==> src/rtl/execute_stage_pkg.sv <==
// Shared definitions for the execute stage: opcodes, FSM states, default widths
// and opcode classification helpers.
package execute_stage_pkg;

  localparam int DATA_W_DEF = 8;
  localparam int ADDR_W_DEF = 3;

  localparam logic [3:0] OP_ADD = 4'd0;
  localparam logic [3:0] OP_SUB = 4'd1;
  localparam logic [3:0] OP_AND = 4'd2;
  localparam logic [3:0] OP_OR  = 4'd3;
  localparam logic [3:0] OP_XOR = 4'd4;
  localparam logic [3:0] OP_SHL = 4'd5;
  localparam logic [3:0] OP_SHR = 4'd6;
  localparam logic [3:0] OP_MOV = 4'd7;
  localparam logic [3:0] OP_MUL = 4'd8;
  localparam logic [3:0] OP_CMP = 4'd9;
  localparam logic [3:0] OP_NOP = 4'd10;

  typedef enum logic {
    ST_IDLE = 1'b0,
    ST_MUL  = 1'b1
  } state_e;

  // Ops that produce a result (and may write back): everything up to MUL.
  function automatic logic op_stores(input logic [3:0] op);
    return op <= OP_MUL;
  endfunction

  // CMP updates flags without storing; opcodes past CMP are NOPs.
  function automatic logic op_sets_flags(input logic [3:0] op);
    return op <= OP_CMP;
  endfunction

endpackage

==> src/rtl/execute_stage_seq_multiplier.sv <==
// Iterative shift-add multiplier: one partial product per cycle, MUL_CYCLES steps.
// o_Done/o_Product are valid in the cycle before the edge that applies the last step.
module execute_stage_seq_multiplier #(
  parameter int DATA_W     = 8,
  parameter int MUL_CYCLES = 8
) (
  input  logic                  i_CLK,
  input  logic                  i_RST,
  input  logic                  i_Start,
  input  logic [DATA_W-1:0]     i_A,
  input  logic [DATA_W-1:0]     i_B,
  output logic                  o_Done,
  output logic [2*DATA_W-1:0]   o_Product
);

  localparam int CNT_W = $clog2(MUL_CYCLES + 1);

  logic                  busy_q;
  logic [CNT_W-1:0]      cnt_q;
  logic [2*DATA_W-1:0]   acc_q, acc_d;
  logic [2*DATA_W-1:0]   mcand_q;
  logic [DATA_W-1:0]     mplier_q;

  // Product output already includes the step taken on the completing edge.
  assign acc_d     = mplier_q[0] ? (acc_q + mcand_q) : acc_q;
  assign o_Done    = busy_q && (cnt_q == CNT_W'(MUL_CYCLES - 1));
  assign o_Product = acc_d;

  always_ff @(posedge i_CLK) begin
    if (i_RST) begin
      busy_q   <= 1'b0;
      cnt_q    <= '0;
      acc_q    <= '0;
      mcand_q  <= '0;
      mplier_q <= '0;
    end else if (i_Start) begin
      busy_q   <= 1'b1;
      cnt_q    <= '0;
      acc_q    <= '0;
      mcand_q  <= {{DATA_W{1'b0}}, i_A};
      mplier_q <= i_B;
    end else if (busy_q) begin
      acc_q    <= acc_d;
      mcand_q  <= mcand_q << 1;
      mplier_q <= mplier_q >> 1;
      cnt_q    <= cnt_q + CNT_W'(1);
      if (o_Done) busy_q <= 1'b0;
    end
  end

endmodule

==> src/rtl/execute_stage.sv <==
// Execute stage: single-cycle ALU plus iterative multiply, driving the register
// bank write-back port with write data lagging the write flag by one cycle.
module execute_stage
  import execute_stage_pkg::*;
#(
  parameter int DATA_W     = DATA_W_DEF,
  parameter int ADDR_W     = ADDR_W_DEF,
  parameter int MUL_CYCLES = DATA_W_DEF
) (
  input  logic              i_CLK,
  input  logic              i_RST,
  input  logic              i_Valid,
  input  logic [3:0]        i_Opcode,
  input  logic [DATA_W-1:0] i_Operand1,
  input  logic [DATA_W-1:0] i_Operand2,
  input  logic [ADDR_W-1:0] i_AddrRegDest,
  input  logic              i_WriteEnable,
  output logic              o_Ready,
  output logic              o_WriteBack,
  output logic [ADDR_W-1:0] o_AddrRegDest,
  output logic [DATA_W-1:0] o_WriteData,
  output logic              o_Zero,
  output logic              o_Carry
);

  state_e              state_q;
  logic                wb_q;
  logic [ADDR_W-1:0]   addr_q;
  logic [DATA_W-1:0]   res_q;
  logic [DATA_W-1:0]   wdata_q;
  logic                zero_q, carry_q;
  logic [ADDR_W-1:0]   mul_dest_q;
  logic                mul_we_q;

  logic                mul_start, mul_done;
  logic [2*DATA_W-1:0] mul_prod;
  logic [DATA_W:0]     alu_w;

  logic                cmpl_flags, cmpl_store, cmpl_wb, cmpl_c;
  logic [DATA_W-1:0]   cmpl_res;
  logic [ADDR_W-1:0]   cmpl_addr;

  assign mul_start = (state_q == ST_IDLE) && i_Valid && (i_Opcode == OP_MUL);

  execute_stage_seq_multiplier #(
    .DATA_W     (DATA_W),
    .MUL_CYCLES (MUL_CYCLES)
  ) u_mul (
    .i_CLK     (i_CLK),
    .i_RST     (i_RST),
    .i_Start   (mul_start),
    .i_A       (i_Operand1),
    .i_B       (i_Operand2),
    .o_Done    (mul_done),
    .o_Product (mul_prod)
  );

  // ALU result with carry/borrow in the top bit.
  always_comb begin
    alu_w = '0;
    case (i_Opcode)
      OP_ADD:         alu_w = {1'b0, i_Operand1} + {1'b0, i_Operand2};
      OP_SUB, OP_CMP: alu_w = {1'b0, i_Operand1} - {1'b0, i_Operand2};
      OP_AND:         alu_w = {1'b0, i_Operand1 & i_Operand2};
      OP_OR:          alu_w = {1'b0, i_Operand1 | i_Operand2};
      OP_XOR:         alu_w = {1'b0, i_Operand1 ^ i_Operand2};
      OP_SHL:         alu_w = {i_Operand1, 1'b0};
      OP_SHR:         alu_w = {i_Operand1[0], 1'b0, i_Operand1[DATA_W-1:1]};
      OP_MOV:         alu_w = {1'b0, i_Operand2};
      default:        alu_w = '0;
    endcase
  end

  // Select what completes on this edge: a finishing multiply or an accepted ALU op.
  always_comb begin
    cmpl_flags = 1'b0;
    cmpl_store = 1'b0;
    cmpl_wb    = 1'b0;
    cmpl_res   = alu_w[DATA_W-1:0];
    cmpl_c     = alu_w[DATA_W];
    cmpl_addr  = i_AddrRegDest;
    if (state_q == ST_MUL) begin
      cmpl_res  = mul_prod[DATA_W-1:0];
      cmpl_c    = |mul_prod[2*DATA_W-1:DATA_W];
      cmpl_addr = mul_dest_q;
      if (mul_done) begin
        cmpl_flags = 1'b1;
        cmpl_store = 1'b1;
        cmpl_wb    = mul_we_q;
      end
    end else if (i_Valid && (i_Opcode != OP_MUL)) begin
      cmpl_flags = op_sets_flags(i_Opcode);
      cmpl_store = op_stores(i_Opcode);
      cmpl_wb    = i_WriteEnable && op_stores(i_Opcode);
    end
  end

  always_ff @(posedge i_CLK) begin
    if (i_RST) begin
      state_q    <= ST_IDLE;
      wb_q       <= 1'b0;
      addr_q     <= '0;
      res_q      <= '0;
      wdata_q    <= '0;
      zero_q     <= 1'b0;
      carry_q    <= 1'b0;
      mul_dest_q <= '0;
      mul_we_q   <= 1'b0;
    end else begin
      wb_q    <= cmpl_wb;
      // Data trails the flag by one edge to match the bank's internal delay.
      wdata_q <= res_q;
      if (cmpl_store) begin
        res_q  <= cmpl_res;
        addr_q <= cmpl_addr;
      end
      if (cmpl_flags) begin
        zero_q  <= (cmpl_res == '0);
        carry_q <= cmpl_c;
      end
      case (state_q)
        ST_IDLE: if (mul_start) begin
          state_q    <= ST_MUL;
          mul_dest_q <= i_AddrRegDest;
          mul_we_q   <= i_WriteEnable;
        end
        ST_MUL: if (mul_done) state_q <= ST_IDLE;
      endcase
    end
  end

  assign o_Ready       = (state_q == ST_IDLE);
  assign o_WriteBack   = wb_q;
  assign o_AddrRegDest = addr_q;
  assign o_WriteData   = wdata_q;
  assign o_Zero        = zero_q;
  assign o_Carry       = carry_q;

endmodule

==> config.mk <==
export PLATFORM = asap7
export DESIGN_NAME = execute_stage
export DESIGN_NICKNAME = d
export VERILOG_FILES = /design/src/rtl/execute_stage_pkg.sv /design/src/rtl/execute_stage_seq_multiplier.sv /design/src/rtl/execute_stage.sv
export SDC_FILE = /design/constraint.sdc
export NUM_CORES = 1
export LEC_CHECK = 0
export BUFFER_PORTS_ARGS = -buffer_cell BUFx2_ASAP7_75t_R
export CAP_MARGIN = 20
export CORE_UTILIZATION = 30
export CORNER = TC
export CTS_CLUSTER_DIAMETER = 8
export DETAILED_ROUTE_END_ITERATION = 8
export PLACE_DENSITY = 0.53
export SLEW_MARGIN = 20
export SYNTH_ARGS = -nofsm -noshare
export SYNTH_HDL_FRONTEND = slang
export SYNTH_SLANG_ARGS = --single-unit
==> constraint.sdc <==
# times in ps, capacitances in fF
create_clock -name i_CLK -period 630 [get_ports i_CLK]
set_input_delay 126 -clock i_CLK [delete_from_list [all_inputs] [get_ports i_CLK]]
set_output_delay 126 -clock i_CLK [all_outputs]
set_load 1 [all_outputs]
# Word level (Yosys, flattened, before mapping)
# Index checks and enable logic that the tools add are counted.
dict set report totals {
  romBits 0
  latchBits 0
  reg_bits 72
  n_memories 0
  mem_bits_rw 0
}
dict set report classes {
  n_mux 22
  magnitude_cmp 2
  n_shift 0
  add_sub_neg 4
  eq_ne 11
  n_mul 0
  n_bitwise 4
  div_mod_pow 0
  reduce_logical 12
}
# operator n
set ops {}
lappend ops {{one-hot mux 9 bit (8 select lines)} 1}
lappend ops {{two-way mux 8 bit} 5}
lappend ops {{== test 4 x 3 -> 1 bit (second input constant)} 5}
lappend ops {{adder 16 bit} 1}
lappend ops {{two-way mux 16 bit} 1}
lappend ops {{two-way mux 1 bit} 13}
lappend ops {{adder 8 x 8 -> 9 bit} 1}
lappend ops {{subtractor 8 x 8 -> 9 bit} 1}
lappend ops {{bitwise AND 8 bit} 1}
lappend ops {{== test 4 x 2 -> 1 bit (second input constant)} 2}
lappend ops {{== test 4 bit (second input constant)} 2}
lappend ops {{less-or-equal comparator 4 bit (second input constant)} 2}
lappend ops {{zero test 8 bit} 1}
lappend ops {{bitwise OR 8 bit} 1}
lappend ops {{OR reduction 8 bit} 1}
lappend ops {{bitwise XOR 8 bit} 1}
lappend ops {{logical AND 1 bit} 5}
lappend ops {{adder 4 x 1 -> 4 bit (second input constant)} 1}
lappend ops {{== test 4 x 1 -> 1 bit (second input constant)} 1}
lappend ops {{zero test 4 bit} 1}
lappend ops {{!= test 4 bit (second input constant)} 1}
lappend ops {{OR reduction 2 bit} 2}
lappend ops {{two-way mux 3 bit} 1}
lappend ops {{one-hot mux 1 bit (2 select lines)} 1}
lappend ops {{3 further kinds} 3}

# Depth between registers and ports, before layout
dict set report logic_depth {
  depth_word 5
  depth_mapped 13
  depth_no_buf 13
}

# Hierarchy
# From an unflattened synthesis, not the netlist that was laid out.
dict set report unflattened {
  hier_cells 734
  area_unflattened_um2 88.428
}
# module instances seq_area_each_um2 area_each_um2 cells_each
set by_module_without_submodules {}
lappend by_module_without_submodules {execute_stage_seq_multiplier 1 13.122 51.511 414}
lappend by_module_without_submodules {execute_stage 1 7.873 36.917 320}

# Worst setup path after synthesis
# OpenSTA, ideal clock, no wires.
dict set report synth_timing {
  path_type {input -> register}
  start {input port i_Opcode[1]}
  end {register zero_q (netlist: o_Zero)}
  required_time_ps 609.5
  arrival_time_ps 529.7
  stages 13
  n_path_buf 1
  slack_ps 79.8
  cell_sequence {BUFx3 NOR2x2 AO21x1 XNOR2x2 FAx1 FAx1 AO32x1 OR3x1 OA21x2 OR4x1 OR4x1 OA33x2 NOR2x1}
}
dict set report synth_via {
  elab_chain_len 5
  elab_cells_between_ends 18
}
# item line_no
set synth_rtl {}
lappend synth_rtl {{start, declared} execute_stage.sv:13} ;# input logic [3:0] i_Opcode,
lappend synth_rtl {{== test 4 x 1 -> 1 bit / == test 4 bit (equally long branches)} execute_stage.sv:61} ;# case (i_Opcode)
lappend synth_rtl {{OR reduction 2 bit} execute_stage.sv:61}
lappend synth_rtl {{one-hot mux 9 bit (8 select lines)} execute_stage.sv:61}
lappend synth_rtl {{two-way mux 8 bit} execute_stage.sv:82} ;# if (state_q == ST_MUL) begin
lappend synth_rtl {{zero test 8 bit} execute_stage.sv:118} ;# zero_q <= (cmpl_res == '0);
lappend synth_rtl {{end signal, assigned} execute_stage.sv:118}
lappend synth_rtl {{end, declared} execute_stage.sv:31} ;# logic zero_q, carry_q;
# Parallel ways exist; a longest one is shown, timed or not.
# A chain may end at the register's enable or synchronous reset.

# Final worst setup path
dict set report layout_timing {
  start {input port i_Opcode[2]}
  end {register zero_q (netlist: o_Zero)}
}
# The elaborated chain is that of the path after synthesis.

==> run_results.csv <==
group,metric,value,unit
critical_path,arrival,571,ps
yosys,synth_seq_cells,72,
timing,clock_skew,4.37,ps
yosys,synth.area.top_cells,"DFFHQNx1 (25%), AO21x1 (7.6%), AND2x2 (5.3%), NAND2x1 (5.0%), XNOR2x2 (4.7%)",
timing,tightest_slew,173,ps
clocking,cts_buffers,9,
clocking,clk_pin_slew,28,ps
yosys,ys_warn_count,1,
drt,antenna_left,0,
drt,m4_length,112,µm
global_routing,grt_pass1_vias,5414,
critical_path,endpoint,"o_Zero$_SDFFE_PP0P_",
yosys,synth_top_cell_area_share,25.4,%
placement,gp_congestion,0.536,
timing,setup_viol,0,
cells_and_area,final_core_util,32.3,%
timing,slew_headroom,45.9,%
critical_path,critPathLaunch,"i_Opcode[2]",
floorplanning,initial_utilization,30.3,%
clocking,cts.hold.buffers_added,0,
critical_path,crit_fanout,12,
drt,wl_per_cell,2.13,µm
yosys,netlist_top_cells_count,"AO21x1 (72), DFFHQNx1 (72), INVx1 (54)",
drt,m2_length,781,µm
timing,setup_ws,109,ps
yosys,synthesis.nets,719,
placement,port_buffers,41,
yosys,synth_ff_type,"DFFHQNx1",
clocking,cts_resized,0,
critical_path,worst_r2r_path_depth,13,
timing,fin_crit_sh,82.6,%
yosys,ys_types,41,
power,ir_drop,2.96,mV
drt,vias_per_cell,7.33,
power,power.sequential.fraction,43.2,%
floorplanning,die_y,18.6,µm
drt,wl,1.75,mm
drt,drcViolationCount,0,
timing,hold_viol,0,
flow_run,drv_cap,0,
clocking,cts_tree,"built",
placement,dp_hpwl,1.26,mm
critical_path,critical_path_required,680,ps
yosys,synthCells,688,
cells_and_area,fill_cells,1332,
power,combinationalPowerShare,20.5,%
drt,drt_iter0_markers,152,
clocking,cts_num_sinks,72,
yosys,synth_area_per_cell,0.120,µm²
power,switching_share,29.1,%
timing,drv_slew,0,
critical_path,regToRegSetupSlack,140,ps
power,intPower,0.234,mW
drt,vias,6026,
critical_path,setup.worst_path.end_class,"flip-flop",
global_routing,grt_pass1_wl,2.76,mm
global_routing,grt_use_total,6.23,%
power,p_clk_share,36.3,%
timing,max_freq,1.92,GHz
critical_path,r2r_start,"u_mul.mcand_q[0]$_SDFFE_PP0P_",
placement,pre_cts_ws,41.7,ps
power,p_switching,0.0962,mW
floorplanning,io_pins,42,
floorplanning,dieArea,346,µm²
power,p_leak,84.6,nW
power,power_density,3750,nW/µm²
clocking,cts-root-buf,"BUFx4",
cells_and_area,final_nets,726,
yosys,yosys.area.top_type,"DFFHQNx1",
global_routing,grt_max_degree,36,
yosys,synth_async_sr_flop_share,0,%
cells_and_area,drive_gt1_share,39.4,%
yosys,syn_area,82.8,µm²
run_status,status,"completed",
yosys,ys_seq_area_share,25.4,%
timing,fin_setup_tns,0,ps
hold_path,worstHoldPathType,"reg -> reg",
clocking,htree_levels,3,
critical_path,critPathLaunchType,"input port",
timing,hold_slack,53.1,ps
timing,period_needed,521,ps
cells_and_area,antennaDiodeCount,0,
cells_and_area,syn_to_final_growth,6.46,%
floorplanning,die_w,18.6,µm
global_routing,grt_overflow_total,0,
drt,dr.pass1.iters,4,
floorplanning,core_area,273,µm²
floorplanning,row_count,61,
timing,rsz0062_at_grt,"false",
clocking,post-cts-setup-buffers,0,
clocking,worstSkewPairLatency,66,ps
critical_path,r2r-end,"o_Carry$_SDFFE_PP0P_",
critical_path,criticalPathCategory,"in -> reg",
clocking,clk_path_buf_depth,2,
power,power,0.331,mW
drt,wl_m3,824,µm
==> metal layers <==
metal / vias up / share of wire, % / track usage (%)
M1: 2383 / - / -
M4: 33 / 6.4 / 1.81
M7: - / 0 / 0
M6: 0 / 0 / 0
M2: 3365 / 45 / 15.3
M3: 245 / 47 / 11.9
M5: 0 / 2.0 / 1.41
==> placed cells by master, fill, tap and decap left out, types with 3 or more instances in the layout <==
cell | synthesis | final
NOR2x1 | 42 | 42
MAJx2 | 14 | 14
OA22x2 | 6 | 6
INVx1 | 54 | 54
AND4x1 | 16 | 16
AO221x1 | 5 | 5
OR4x1 | 15 | 15
NAND3x1 | 4 | 4
AO32x1 | 6 | 6
DFFHQNx1 | 72 | 72
AO22x1 | 7 | 7
AO21x1 | 72 | 72
OR3x1 | 22 | 22
OAI21x1 | 10 | 10
XNOR2x1 | 6 | 6
OA33x2 | 4 | 4
XOR2x2 | 17 | 17
AND3x1 | 26 | 26
BUFx3 | 7 | 7
BUFx4 | 0 | 9
NAND2x1 | 47 | 47
OA211x2 | 30 | 30
BUFx2 | 42 | 41
OA31x2 | 4 | 4
AO211x2 | 3 | 3
AOI211x1 | 4 | 4
OR2x2 | 28 | 28
AOI21x1 | 7 | 7
XNOR2x2 | 24 | 24
AND2x2 | 50 | 50
FAx1 | 4 | 4
OA21x2 | 25 | 25
==> power groups by stage <==
stage	sequential, mW	combinational (mW)	clock (mW)
3_5_place_dp	0.149	0.0676	0
2_1_floorplan	0.148	0.0592	0
6_report	0.143	0.0677	0.120
3_3_place_gp	0.149	0.0679	0
4_1_cts	0.143	0.0678	0.122
5_1_grt	0.143	0.0711	0.126
==> layout make-up <==
type,instances,area [µm²],area share [%]
clock inverters,5,0.510,0.579
well taps,122,3.56,4.04
inverters,55,2.42,2.75
repair buffers,48,3.60,4.09
flip-flops and latches,72,21.0,23.8
clock buffers,11,1.79,2.04
multi-input cells,509,55.2,62.7
==> worst max-delay path, stage by stage <==
cell	delay (ps)
BUFx2	31
NOR2x2	32
AO21x1	29
XNOR2x2	32
FAx1	33
FAx1	72
AO32x1	36
OR3x1	29
OA21x2	26
OR4x1	34
OR4x1	39
OA33x2	38
NOR2x1	11
==> state kept, by name (all words and copies together), names as in the netlist, 3 cells and up <==
signal and cells:
o_AddrRegDest 3, u_mul.cnt_q 4, u_mul.mcand_q 16, o_WriteData 8
mul_dest_q 3, u_mul.mplier_q 8, u_mul.acc_q 16, res_q 8
==> logic make-up after synthesis <==
family	after synthesis	synth area share, %
DFF	72	25.4
xor gates and xnor gates	47	9.21
buffers and inverters	107	7.89
AOI/OAI and AO/OA	190	26.4
adders and majority gates	18	3.21
and+or+nand+nor	254	28.0
==> worst min path at each step <==
stage,startpoint,endpoint,slack [ps],depth (start not counted)
floorplan,res_q[0]$_SDFFE_PP0P_,o_WriteData[0]$_SDFF_PP0_,55,1
global placement,res_q[0]$_SDFFE_PP0P_,o_WriteData[0]$_SDFF_PP0_,56,1
detailed placement,res_q[6]$_SDFFE_PP0P_,o_WriteData[6]$_SDFF_PP0_,57,1
CTS,res_q[2]$_SDFFE_PP0P_,o_WriteData[2]$_SDFF_PP0_,54,1
global route,res_q[2]$_SDFFE_PP0P_,o_WriteData[2]$_SDFF_PP0_,55,1
finish,res_q[2]$_SDFFE_PP0P_,o_WriteData[2]$_SDFF_PP0_,53,1
==> metrics by stage <==
stage          cells  instance area, µm²
6_report         822                88.1
3_5_place_dp     806                85.8
5_1_grt          822                88.1
2_1_floorplan    688                82.8
4_1_cts          822                88.1
3_3_place_gp     806                85.8
No activity file was read; power rests on OpenSTA's default activity.
